--- src/rtl/macc_pkg.sv ---
// Shared definitions for the accumulate/requantize block.
//   ACC_WIDTH_DEF / CNT_WIDTH_DEF : default accumulator and pass-counter widths
//   state_e                       : accumulation FSM states
//   INT8_MIN / INT8_MAX           : saturation limits of the int8 result
package macc_pkg;

   localparam int ACC_WIDTH_DEF = 32;
   localparam int CNT_WIDTH_DEF = 8;

   localparam int INT8_MIN = -128;
   localparam int INT8_MAX = 127;

   typedef enum logic {
      ST_IDLE  = 1'b0,
      ST_ACCUM = 1'b1
   } state_e;

endpackage

--- src/rtl/macc_out_fifo.sv ---
// Two-entry output FIFO for requantized results.
//   clk, rst_n : clock, async active-low reset
//   flush      : synchronous empty
//   push/wr_data, pop/rd_data : write and read sides (rd_data is the head, 0 when empty)
//   full/empty : occupancy flags
// A push while full is accepted only if a pop happens in the same cycle.
module macc_out_fifo #(
   parameter int WIDTH = 8
) (
   input  logic             clk,
   input  logic             rst_n,
   input  logic             flush,
   input  logic             push,
   input  logic [WIDTH-1:0] wr_data,
   input  logic             pop,
   output logic [WIDTH-1:0] rd_data,
   output logic             full,
   output logic             empty
);

   logic [WIDTH-1:0] mem_q [2];
   logic             wr_ptr_q;
   logic             rd_ptr_q;
   logic [1:0]       cnt_q;
   logic             do_push;
   logic             do_pop;

   assign full    = (cnt_q == 2'd2);
   assign empty   = (cnt_q == 2'd0);
   assign do_pop  = pop && !empty;
   assign do_push = push && (!full || do_pop);
   assign rd_data = empty ? '0 : mem_q[rd_ptr_q];

   always_ff @(posedge clk or negedge rst_n) begin
      if (!rst_n) begin
         wr_ptr_q <= 1'b0;
         rd_ptr_q <= 1'b0;
         cnt_q    <= 2'd0;
      end else if (flush) begin
         wr_ptr_q <= 1'b0;
         rd_ptr_q <= 1'b0;
         cnt_q    <= 2'd0;
      end else begin
         if (do_push) wr_ptr_q <= ~wr_ptr_q;
         if (do_pop)  rd_ptr_q <= ~rd_ptr_q;
         if (do_push && !do_pop)      cnt_q <= cnt_q + 2'd1;
         else if (do_pop && !do_push) cnt_q <= cnt_q - 2'd1;
      end
   end

   // When full, push and pop in the same cycle hit the same slot; the head is
   // read combinationally before the edge, so overwriting it here is safe.
   always_ff @(posedge clk) begin
      if (do_push) mem_q[wr_ptr_q] <= wr_data;
   end

endmodule

--- src/rtl/macc_acc_requant.sv ---
// Accumulates NUM_PASS signed partial sums plus a bias, then rounds, shifts
// and saturates the total to int8 into a 2-entry output FIFO.
//   clk, rst_n          : clock, async active-low reset
//   i_data, i_valid     : partial-sum stream (no backpressure)
//   i_num_pass, i_bias, i_shift : per-output config, taken on the first partial
//   i_clear             : synchronous flush of FSM, pipeline, FIFO and overflow flag
//   o_data, o_valid, i_ready : result stream (FIFO head)
//   o_busy              : accumulating or a pipeline stage occupied
//   o_overflow          : sticky, a result was dropped at a full FIFO
//
// state    | meaning
// ST_IDLE  | waiting for the first partial of an output
// ST_ACCUM | first partial taken, remaining partials outstanding
module macc_acc_requant
   import macc_pkg::*;
#(
   parameter int NUM_INPUTS = 20,
   parameter int IN_WIDTH   = 16 + $clog2(NUM_INPUTS),
   parameter int ACC_WIDTH  = ACC_WIDTH_DEF,
   parameter int CNT_WIDTH  = CNT_WIDTH_DEF
) (
   input  logic                        clk,
   input  logic                        rst_n,
   input  logic signed [IN_WIDTH-1:0]  i_data,
   input  logic                        i_valid,
   input  logic        [CNT_WIDTH-1:0] i_num_pass,
   input  logic signed [ACC_WIDTH-1:0] i_bias,
   input  logic        [4:0]           i_shift,
   input  logic                        i_clear,
   output logic signed [7:0]           o_data,
   output logic                        o_valid,
   input  logic                        i_ready,
   output logic                        o_busy,
   output logic                        o_overflow
);

   state_e                      state_q;
   logic signed [ACC_WIDTH-1:0] acc_q;
   logic        [CNT_WIDTH-1:0] rem_q;
   logic                        last_q;
   logic        [4:0]           shift_q;
   logic signed [ACC_WIDTH-1:0] data_sext;

   logic signed [ACC_WIDTH:0]   acc_ext;
   logic signed [ACC_WIDTH:0]   rnd;
   logic signed [ACC_WIDTH:0]   r_d;
   logic signed [ACC_WIDTH:0]   r_q;
   logic                        s2_vld_q;
   logic signed [7:0]           sat_d;
   logic signed [7:0]           sat_q;
   logic                        s3_vld_q;

   logic                        fifo_full;
   logic                        fifo_empty;
   logic                        fifo_pop;
   logic                        ovf_q;

   assign data_sext = ACC_WIDTH'(i_data);

   // Bias is folded into the accumulator on the first partial, so it needs no
   // separate copy; the shift is kept because stage 2 uses it after the last partial.
   always_ff @(posedge clk or negedge rst_n) begin
      if (!rst_n) begin
         state_q <= ST_IDLE;
         acc_q   <= '0;
         rem_q   <= '0;
         last_q  <= 1'b0;
         shift_q <= '0;
      end else if (i_clear) begin
         state_q <= ST_IDLE;
         rem_q   <= '0;
         last_q  <= 1'b0;
      end else begin
         last_q <= 1'b0;
         if (i_valid) begin
            if (state_q == ST_IDLE) begin
               acc_q   <= i_bias + data_sext;
               shift_q <= i_shift;
               if (i_num_pass > CNT_WIDTH'(1)) begin
                  rem_q   <= i_num_pass - CNT_WIDTH'(1);
                  state_q <= ST_ACCUM;
               end else begin
                  rem_q  <= '0;
                  last_q <= 1'b1;
               end
            end else begin
               acc_q <= acc_q + data_sext;
               rem_q <= rem_q - CNT_WIDTH'(1);
               if (rem_q == CNT_WIDTH'(1)) begin
                  last_q  <= 1'b1;
                  state_q <= ST_IDLE;
               end
            end
         end
      end
   end

   // One extra bit keeps acc + 2^(shift-1) from wrapping before the shift.
   always_comb begin
      acc_ext = {acc_q[ACC_WIDTH-1], acc_q};
      rnd     = '0;
      if (shift_q != 5'd0) rnd = (ACC_WIDTH+1)'(1) << (shift_q - 5'd1);
      r_d = (acc_ext + rnd) >>> shift_q;
   end

   always_comb begin
      sat_d = r_q[7:0];
      if (r_q > (ACC_WIDTH+1)'(INT8_MAX))      sat_d = 8'(INT8_MAX);
      else if (r_q < (ACC_WIDTH+1)'(INT8_MIN)) sat_d = 8'(INT8_MIN);
   end

   always_ff @(posedge clk or negedge rst_n) begin
      if (!rst_n) begin
         s2_vld_q <= 1'b0;
         s3_vld_q <= 1'b0;
      end else if (i_clear) begin
         s2_vld_q <= 1'b0;
         s3_vld_q <= 1'b0;
      end else begin
         s2_vld_q <= last_q;
         s3_vld_q <= s2_vld_q;
      end
   end

   always_ff @(posedge clk) begin
      r_q   <= r_d;
      sat_q <= sat_d;
   end

   assign fifo_pop = o_valid && i_ready;

   macc_out_fifo #(.WIDTH(8)) u_fifo (
      .clk     (clk),
      .rst_n   (rst_n),
      .flush   (i_clear),
      .push    (s3_vld_q),
      .wr_data (sat_q),
      .pop     (fifo_pop),
      .rd_data (o_data),
      .full    (fifo_full),
      .empty   (fifo_empty)
   );

   always_ff @(posedge clk or negedge rst_n) begin
      if (!rst_n)                                   ovf_q <= 1'b0;
      else if (i_clear)                             ovf_q <= 1'b0;
      else if (s3_vld_q && fifo_full && !fifo_pop)  ovf_q <= 1'b1;
   end

   assign o_valid    = !fifo_empty;
   assign o_overflow = ovf_q;
   assign o_busy     = (state_q == ST_ACCUM) || last_q || s2_vld_q || s3_vld_q;

endmodule

--- config.mk ---
export PLATFORM = asap7
export DESIGN_NAME = macc_acc_requant
export DESIGN_NICKNAME = d
export VERILOG_FILES = /design/src/rtl/macc_pkg.sv /design/src/rtl/macc_out_fifo.sv /design/src/rtl/macc_acc_requant.sv
export SDC_FILE = /design/constraint.sdc
export NUM_CORES = 1
export LEC_CHECK = 0
export BUFFER_PORTS_ARGS = -buffer_cell BUFx2_ASAP7_75t_R
export CORE_MARGIN = 1
export CORE_UTILIZATION = 40
export CORNER = BC
export CTS_CLUSTER_DIAMETER = 15
export DETAILED_ROUTE_END_ITERATION = 8
export HOLD_SLACK_MARGIN = 2.0
export PLACE_DENSITY_LB_ADDON = 0.15
export RECOVER_POWER = 25
export SYNTH_ARGS = -nofsm -noshare
export SYNTH_HDL_FRONTEND = slang
export SYNTH_HIERARCHICAL = 1
export SYNTH_MINIMUM_KEEP_SIZE = 0
export SYNTH_SLANG_ARGS = --single-unit
--- constraint.sdc ---
# times in ps, capacitances in fF
create_clock -name clk -period 930 [get_ports clk]
set_clock_uncertainty 10 [all_clocks]
set_input_delay 46.5 -clock clk [delete_from_list [all_inputs] [get_ports clk]]
set_output_delay 46.5 -clock clk [all_outputs]
set_load 10 [all_outputs]
# Word-level counts from Yosys, hierarchy flattened
# Memories as Yosys holds them, arrays and structs flattened.
# Index checks and enable logic that the tools add are counted.
[op_classes]
n_addsub = 8
order_cmp = 3
eq_ne = 2
shifts = 2
mux = 31
n_bitwise = 4
n_reduce_logical = 25
[op_table]
columns = ["op", "count"]
rows = [
  ["$add A32 B21 Y32", 2],
  ["$mux W8", 6],
  ["$add A32 B33 Y33", 1],
  ["$gt A33 B8 Y1 const B", 1],
  ["$lt A33 B8 Y1 const B", 1],
  ["$mux W33", 1],
  ["$shl A1 B5 Y33 const A", 1],
  ["$sshr A33 B5 Y33", 1],
  ["$mux W32", 1],
  ["$mux W1", 20],
  ["$sub A8 B1 Y8 const B", 2],
  ["$eq A8 B1 Y1 const B", 1],
  ["$gt A8 B1 Y1 const B", 1],
  ["$reduce_bool A2 Y1", 4],
  ["$logic_and A1 B1 Y1", 7],
  ["$mux W2", 3],
  ["$logic_not A1 Y1", 5],
  ["$reduce_bool A5 Y1", 1],
  ["$sub A5 B1 Y5 const B", 1],
  ["$logic_or A1 B1 Y1", 4],
  ["$not A1 Y1", 4],
  ["$reduce_and A3 Y1", 1],
  ["$reduce_bool A3 Y1", 1],
  ["$add A2 B1 Y2 const B", 1],
  ["other kinds (4)", 4],
]
[totals]
reg_bits = 95
ramBits = 16
in_bits = 71
output_inout_bits = 11
elab_cells = 89
memories = 1
[mem_list]
columns = ["name", "words", "word_bits", "rd", "rd_ports_with_merged_regs", "wr", "line", "text"]
rows = [
  ["u_fifo.mem_q", 2, 8, 1, 0, 1, "macc_out_fifo.sv:21", "logic [WIDTH-1:0] mem_q [2];"],
]

# Longest topological paths before layout
# Gate-level depths: netlist of the first run.
[logic_depth]
depth_word = 11
ltp_mapped = 21
depth_no_buf = 16

# By module
# The synthesis of the first run kept the hierarchy.
[by_module_without_submodules]
columns = ["module", "n_inst", "cells_per_inst", "area_per_inst_um2", "seq_area_each_um2"]
rows = [
  ["macc_acc_requant", 1, 1441, 177.307, 30.618],
  ["macc_out_fifo", 1, 110, 14.726, 6.182],
]

# Worst setup path after synthesis of the first run
# OpenSTA, ideal clock, no wires.
[synth_timing]
path_kind = "reg2reg"
startpoint = "register shift_q[0]"
endpoint = "register r_q[6]"
setup_ps = 10.1
arrival_time_ps = 550.9
t_required_ps = 909.9
slack_ps = 359.0
stages_incl_launch_ff = 21
path_buffers = 6
period_less_slack_ps = 571.0
path_cell_list = "DFFASRHQNx1 -> BUFx2 -> BUFx2 -> BUFx2 -> BUFx2 -> BUFx2 -> BUFx2 -> OR4x1 -> INVx1 -> FAx1 -> OR5x1 -> AND4x1 -> OR4x1 -> AO21x1 -> OA211x2 -> OA211x2 -> XNOR2x1 -> AO221x1 -> AO21x2 -> OA33x2 -> OA211x2"
[synth_via]
elab_chain_len = 5
word_cells_on_any_way = 6
cone_classes = "add/sub: 2; shift: 2; mux: 1; reduce/logical: 1"
[synth_lines]
columns = ["element", "line", "text"]
rows = [
  ["start: declaration", "macc_acc_requant.sv:41", "logic [4:0] shift_q;"],
  ["start signal: assignment", "macc_acc_requant.sv:78", "shift_q <= i_shift;"],
  ["$sub A5 B1 Y5", "macc_acc_requant.sv:102", "if (shift_q != 5'd0) rnd = (ACC_WIDTH+1)'(1) << (shift_q - 5'd1);"],
  ["$shl A1 B5 Y33", "macc_acc_requant.sv:102", ""],
  ["$mux W33", "macc_acc_requant.sv:102", ""],
  ["$add A32 B33 Y33", "macc_acc_requant.sv:103", "r_d = (acc_ext + rnd) >>> shift_q;"],
  ["$sshr A33 B5 Y33 *", "macc_acc_requant.sv:103", ""],
  ["named net r_d[6]", "macc_acc_requant.sv:46", "logic signed [ACC_WIDTH:0] r_d;"],
  ["end signal: assignment", "macc_acc_requant.sv:126", "r_q <= r_d;"],
  ["end: declaration", "macc_acc_requant.sv:47", "logic signed [ACC_WIDTH:0] r_q;"],
]
# Mark *: on every way through the listed nets, which the timed path passes. The rest lies on a longest branch.
# A chain may end at the register's enable or synchronous reset.

# Final worst setup path of the first run
# Ends and elaborated chain as after synthesis.

==> results.sh, run 1 <==
export IMPL_core_area_um2=472
export IMPL_clockRootBuffer="BUFx8"
export IMPL_syn_area_per_cell_um2=0.124
export IMPL_place_congestion=0.621
export IMPL_synth_cell_type_count=52
export IMPL_drive_gt1_share_pct=37.8
export IMPL_fin_nets=1658
export IMPL_dpl_instance_area_um2=197
export IMPL_dieHeight_um=23.9
export IMPL_wl_per_cell_um=2.90
export IMPL_yosys_warnings=33
export IMPL_ant_nets=0
export IMPL_hold_viol=0
export IMPL_grt_pass1_vias=13200
export IMPL_rsz0062_at_grt="false"
export IMPL_postCtsSetupBuffers=0
export IMPL_crit_top_cell="OA211x2"
export IMPL_grt_util_all_layers_pct=10.6
export IMPL_p_leak_uw=0.123
export IMPL_worstPathRequired_ps=969
export IMPL_path_max_fanout=77
export IMPL_tns_ps=0
export IMPL_drt_pass1_iterations=4
export IMPL_ios=82
export IMPL_fmax_mhz=1690
export IMPL_rows=80
export IMPL_slew_violations=0
export IMPL_power_density_nw_per_um2=5850
export IMPL_p_total_uw=1170
export IMPL_setup_viol=0
export IMPL_vdd_drop_max_uv=2370
export IMPL_clock_path_buffers=2
export IMPL_crit_slowest_cell="DFFASRHQNx1"
export IMPL_ys_seq_area_share_pct=19.2
export IMPL_end_kind="flop"
export IMPL_route_detailed_drc=0
export IMPL_cts_tree="done"
export IMPL_viasPerCell=8.75
export IMPL_min_path_type="primary input to flop"
export IMPL_finalCritPeriodShare_pct=63.8
export IMPL_slowest_delay_ps=101
export IMPL_crit_family="compound AO/OA/AOI/OAI gates"
export IMPL_crit_buf_inv=2
export IMPL_fin_crit_ps=593
export IMPL_reg2reg_slack_ps=337
export IMPL_slew_headroom_pct=22.3
export IMPL_antenna_cells=0
export IMPL_dpl_cell_count=1733
export IMPL_grt_max_degree=78
export IMPL_critPathArrivalTime_ps=632
export IMPL_clkSlewWorstSetupHoldPaths_ps=19
export IMPL_synth_seq_cells=110
export IMPL_die_w_um=23.9
export IMPL_synth_cells=1551
export IMPL_grt_overflow_total=0
export IMPL_htree_levels=3
export IMPL_wirelength_mm=5.08
export IMPL_cts_buffers=9
export IMPL_stdcell_area_um2=200
export IMPL_worst_pin_slew_ps=249
export IMPL_timing_worst_setup_path_type="flop to flop"
export IMPL_crit_path_cell_trace="BUFx6f > OR4x1 > INVx1 > FAx1 > OR5x1 > AND4x1 > OR4x1 > AO21x1 > OA211x2 > OA211x2 > XNOR2x1 > AO221x1 > AO21x2 > OA33x2 > OA211x2"
export IMPL_drt_iter0_markers=448
export IMPL_max_cap_violations=0
export IMPL_netlist_area_um2=192
export IMPL_ys_flop_type="DFFHQNx1"
export IMPL_syn_to_final_growth_pct=4.34
export IMPL_cp_start_kind="flop"
export IMPL_synthArstFlopShare_pct=49.1
export IMPL_worstSkewPairLatency_ps=49
export IMPL_port_buffers=81
export IMPL_initial_core_util_pct=40.7
export IMPL_fp_dieArea_um2=572
export IMPL_status="finished, final reports clean"
export IMPL_clock_sinks=110
export IMPL_vias=15300
export IMPL_final_cell_count_no_fill=1750
export IMPL_grt_pass1_wl_mm=7.53
export IMPL_post_dp_hpwl_mm=3.89
## where the power goes
group          switching [uW]  total [uW]  internal, uW
combinational             371         717           345
sequential               73.0         319           246
clock                    82.7         137          54.2
total                     527        1170           645
## Yosys cell counts, types with 28 or more instances
master	number	area [um2]
NOR2x1	77	6.74
AOI21x1	36	4.20
OR2x2	39	3.41
AO221x1	28	4.08
AND3x1	52	4.55
AO21x1	148	12.9
INVx1	62	2.71
NAND2x1	98	8.57
OR3x1	72	6.30
AND2x2	81	7.09
AND4x1	47	4.80
BUFx2	109	7.95
DFFHQNx1	56	16.3
OA211x2	64	7.46
DFFASRHQNx1	54	20.5
XNOR2x2	103	16.5
OAI21x1	35	4.08
OA21x2	83	8.47
OR4x1	65	6.63
XOR2x2	34	5.45
## metrics by stage
step | hold slack [ps] | utilization (%) | setup slack, ps
floorplan | 19.6 | - | 359
finish | 10.3 | 42.4 | 337
global route | 7.76 | 42.4 | 328
detailed placement | 22.9 | 41.6 | 358
global placement | 22.7 | 41.6 | 360
CTS | 6.06 | 42.4 | 358
## placed cells by master, fill, tap and decap left out, drive strengths merged, types with 52 or more instances in the layout
cell       Yosys  final
DFFASRHQN     54     54
INV           66     67
OR4           67     67
TIEHI          2     54
AND3          52     52
OA211         64     64
AND2          81     81
DFFHQN        56     56
XNOR2        105    105
NOR2          78     78
NAND2         99     99
OR3           72     72
BUF          123    103
OA21          83     83
AO21         149    149
## flip-flops by register name (all words and copies together) (netlist names)
register / count
acc_q: 32
r_q: 32
state_q: 1
u_fifo/cnt_q: 2
s3_vld_q: 1
last_q: 1
u_fifo/mem_q: 16
s2_vld_q: 1
sat_q: 8
u_fifo/wr_ptr_q: 1
shift_q: 5
rem_q: 8
o_overflow: 1
u_fifo/rd_ptr_q: 1
## worst min-delay path, delay by kind of cell
kind                   cells  cell delay, ps
AOI/OAI and AO/OA          1              12
and+or+nand+nor            1              11
buffers and inverters      1              11
## per-layer routing
layer	part of all wire [%]	routed length [um]	track usage [%]	vias to the layer above
M1	-	-	-	5718
M2	41	2090	25.9	8582
M3	49	2470	21.1	943
M4	8.6	437	2.46	75
M5	1.8	91	1.87	2
M6	0	0	0	0
M7	0	0	0	-
## final timing paths
check,cells past startpoint,startpoint,to
max,15,shift_q[0],r_q[6]
min,3,i_shift[0],shift_q[0]
max reg2reg,15,shift_q[0],r_q[6]
min reg2reg,1,r_q[3],sat_q[3]
max in group asynchronous,2,rst_n,acc_q[5]
min in group asynchronous,2,rst_n,u_fifo/rd_ptr_q
## final cells by class
cell class,instances,area (um2)
Tie cell,54,2.36
Clock buffer,9,1.57
Fill cell,2499,272
Sequential cell,110,36.8
Multi-Input combinational cell,1250,143
Inverter,66,3.00
Clock inverter,7,2.22
Tap cell,160,4.67
Timing Repair Buffer,94,7.19
## cells by family after synthesis
kind of cell | count (synthesis) | synth area share, %
simple gates | 575 | 28.1
compound gates | 509 | 32.6
buf+inv | 189 | 6.55
xor+xnor | 140 | 11.7
flops | 110 | 19.2
fa+ha+maj | 26 | 1.85
other cells | 2 | 0.0456
## timing repair
| item | in CTS | in global routing |
|---|---|---|
| gates resized for setup | 0 | 0 |
| hold buffers | 1 | 0 |
| endpoints found under the hold margin | 5 | 0 |
Note: power is estimated with default switching activity, not from simulation.
==> run 2: changes to the inputs <==
==> constraint.sdc (replaced) <==
# times in ps, capacitances in fF
create_clock -name clk -period 550 [get_ports clk]
set_clock_uncertainty 10 [all_clocks]
set_input_delay 27.5 -clock clk [delete_from_list [all_inputs] [get_ports clk]]
set_output_delay 27.5 -clock clk [all_outputs]
set_load 10 [all_outputs]
==> run 2 against run 1 <==
  * Total power rose by 69%
  * First-iteration DRC count fell by 10%
  * Via count rose by 0.41%
  * Combinational power rose by 72%
  * Critical path depth fell by 2
  * Non-clock buffer count rose by 38
  * Critical path type unchanged
  * Final cell count rose by 2.2%
  * Sequential share of layout area fell by 0.23 points
  * Sequential power rose by 67%
  * Clock-buffer cell count did not move
  * Core utilization rose by 0.55 points
==> results.sh, run 2 (synthesis gave the netlist of run 1 again) <==
export IMPL_dpl_instance_area_um2=198
export IMPL_dpl_cell_count=1748
export IMPL_route_detailed_drc=0
export IMPL_tns_ps=0
export IMPL_multi_input_area_um2=143
export IMPL_worstPathRequired_ps=574
export IMPL_use_m3_pct=21.0
export IMPL_drt_iter0_markers=401
export IMPL_post_dp_hpwl_mm=3.99
export IMPL_finalCritPeriodShare_pct=88.3
export IMPL_clock_path_buffers=2
export IMPL_crit_slowest_cell="DFFASRHQNx1"
export IMPL_power_frac_comb_pct=62.0
export IMPL_wl_per_cell_um=2.85
export IMPL_layout_commonest_cell="AO21x1"
export IMPL_slew_violations=0
export IMPL_fin_crit_ps=486
export IMPL_min_path_type="primary input to flop"
export IMPL_grt_util_m2_pct=26.1
export IMPL_clkSlewWorstSetupHoldPaths_ps=18
export IMPL_grt_pass1_vias=13600
export IMPL_power_density_nw_per_um2=9770
export IMPL_port_buffers=81
export IMPL_pre_cts_ws_ps=71.6
export IMPL_fin_nets=1696
export IMPL_p_leak_uw=0.125
export IMPL_ios=82
export IMPL_p_sw_share_pct=44.7
export IMPL_nFillCells=2478
export IMPL_grt_pass1_wl_mm=7.62
export IMPL_grt_overflow_total=0
export IMPL_top_usage_layer="M2"
export IMPL_seq_power_share_pct=26.8
export IMPL_reg_top3="acc_q: 32 flops, r_q: 32 flops, u_fifo/mem_q: 16 flops"
export IMPL_p_clk_share_pct=11.2
export IMPL_cp_start_kind="flop"
export IMPL_end_kind="flop"
export IMPL_slew_headroom_pct=20.2
export IMPL_antenna_cells=0
export IMPL_fp_dieArea_um2=572
export IMPL_m4_usage_pct=2.67
export IMPL_max_cap_violations=0
export IMPL_crit_path_cell_trace="INVx1 > BUFx3 > AND5x1 > XNOR2x2 > OR4x1 > OR5x1 > AO21x1 > OA211x2 > XNOR2x2 > OAI22x1 > OR3x1 > OA211x2 > AOI211x1"
export IMPL_worstSkewPairLatency_ps=49
export IMPL_vdd_drop_max_uv=4220
export IMPL_path_max_fanout=47
export IMPL_die_w_um=23.9
export IMPL_layout_common_cells="AO21x1 (147), BUFx2 (106), XNOR2x2 (103), NAND2x1 (98), OA21x2 (83)"
export IMPL_htree_levels=3
export IMPL_grt_max_degree=54
export IMPL_core_area_um2=472
export IMPL_hold_viol=0
export IMPL_timing_worst_setup_path_type="flop to flop"
export IMPL_stdcell_area_um2=203
export IMPL_worst_pin_slew_ps=255
export IMPL_fmax_mhz=2060
export IMPL_p_total_uw=1980
export IMPL_reg2reg_slack_ps=64
export IMPL_fin_ws_ps=64.3
export IMPL_dieHeight_um=23.9
export IMPL_crit_buf_inv=2
export IMPL_postCtsSetupBuffers=0
export IMPL_rows=80
export IMPL_critPathArrivalTime_ps=510
export IMPL_ant_nets=0
export IMPL_viasPerCell=8.60
export IMPL_cts_buffers=9
export IMPL_cts_resized=0
export IMPL_wirelength_mm=5.10
export IMPL_vias=15400
export IMPL_cts_tree="done"
export IMPL_place_congestion=0.628
export IMPL_status="finished, final reports clean"
export IMPL_p_int_uw=1100
export IMPL_initial_core_util_pct=40.7
export IMPL_p_switching_uw=886
export IMPL_clock_sinks=110
export IMPL_slowest_delay_ps=58
export IMPL_regArea_um2=36.8
export IMPL_setup_viol=0
export IMPL_rsz0062_at_grt="false"
export IMPL_grt_util_all_layers_pct=10.6
export IMPL_drt_pass1_iterations=4
export IMPL_drive_gt1_share_pct=39.3
export IMPL_crit_family="simple AND/OR/NAND/NOR gates"
export IMPL_ctsHoldBuffers=24
export IMPL_clockRootBuffer="BUFx8"
export IMPL_final_cell_count_no_fill=1788
export IMPL_syn_to_final_growth_pct=5.69
## run 2: worst reg2reg max path: stages, from the launching register on
cell and delay (ps):
DFFASRHQNx1 58, INVx1 15, BUFx3 50, AND5x1 56
XNOR2x2 37, OR4x1 42, OR5x1 39, AO21x1 16
OA211x2 29, XNOR2x2 25, OAI22x1 10, OR3x1 37
OA211x2 36, AOI211x1 12
## run 2: through the flow
stage,utilization [%],hold slack [ps]
3_5_place_dp,41.9,22.7
2_1_floorplan,-,0.597
4_1_cts,43.0,2.15
6_report,43.0,4.13
5_1_grt,43.0,3.90
3_3_place_gp,41.9,22.7
## run 2: layout make-up
| class | instances | share of cell area [%] |
|---|---|---|
| flip-flops and latches | 110 | 18.1 |
| well taps | 160 | 2.30 |
| inverters | 66 | 1.48 |
| repair buffers | 132 | 5.04 |
| multi-input cells | 1250 | 70.2 |
| tie cells | 54 | 1.16 |
| clock inverters | 7 | 0.862 |
| clock buffers | 9 | 0.776 |
## run 2: power by group through the flow
stage | combinational [uW] | sequential (uW) | clock [uW]
5_1_grt | 1270 | 539 | 235
6_report | 1230 | 532 | 222
4_1_cts | 1220 | 532 | 225
3_5_place_dp | 1210 | 541 | 0
3_3_place_gp | 1210 | 540 | 0
2_1_floorplan | 1150 | 467 | 0
## run 2: path summary, 6_finish.rpt
kind                                   end  depth (start not counted)  startpoint
setup reg to reg                    r_q[7]                         13  shift_q[1]
min in group asynchronous  u_fifo/wr_ptr_q                          5       rst_n
setup / recovery                    r_q[7]                         13  shift_q[1]
max in group asynchronous         acc_q[0]                          5       rst_n
hold / removal                  shift_q[3]                          4  i_shift[3]
hold reg to reg                   sat_q[4]                          1      r_q[4]
## run 2: metal layers
layer  vias to the layer above  wire length, um
M1                        5792                -
M3                         879             2460
M5                           0              105
M2                        8628             2120
M6                           0                0
M4                          84              420
M7                           -                0
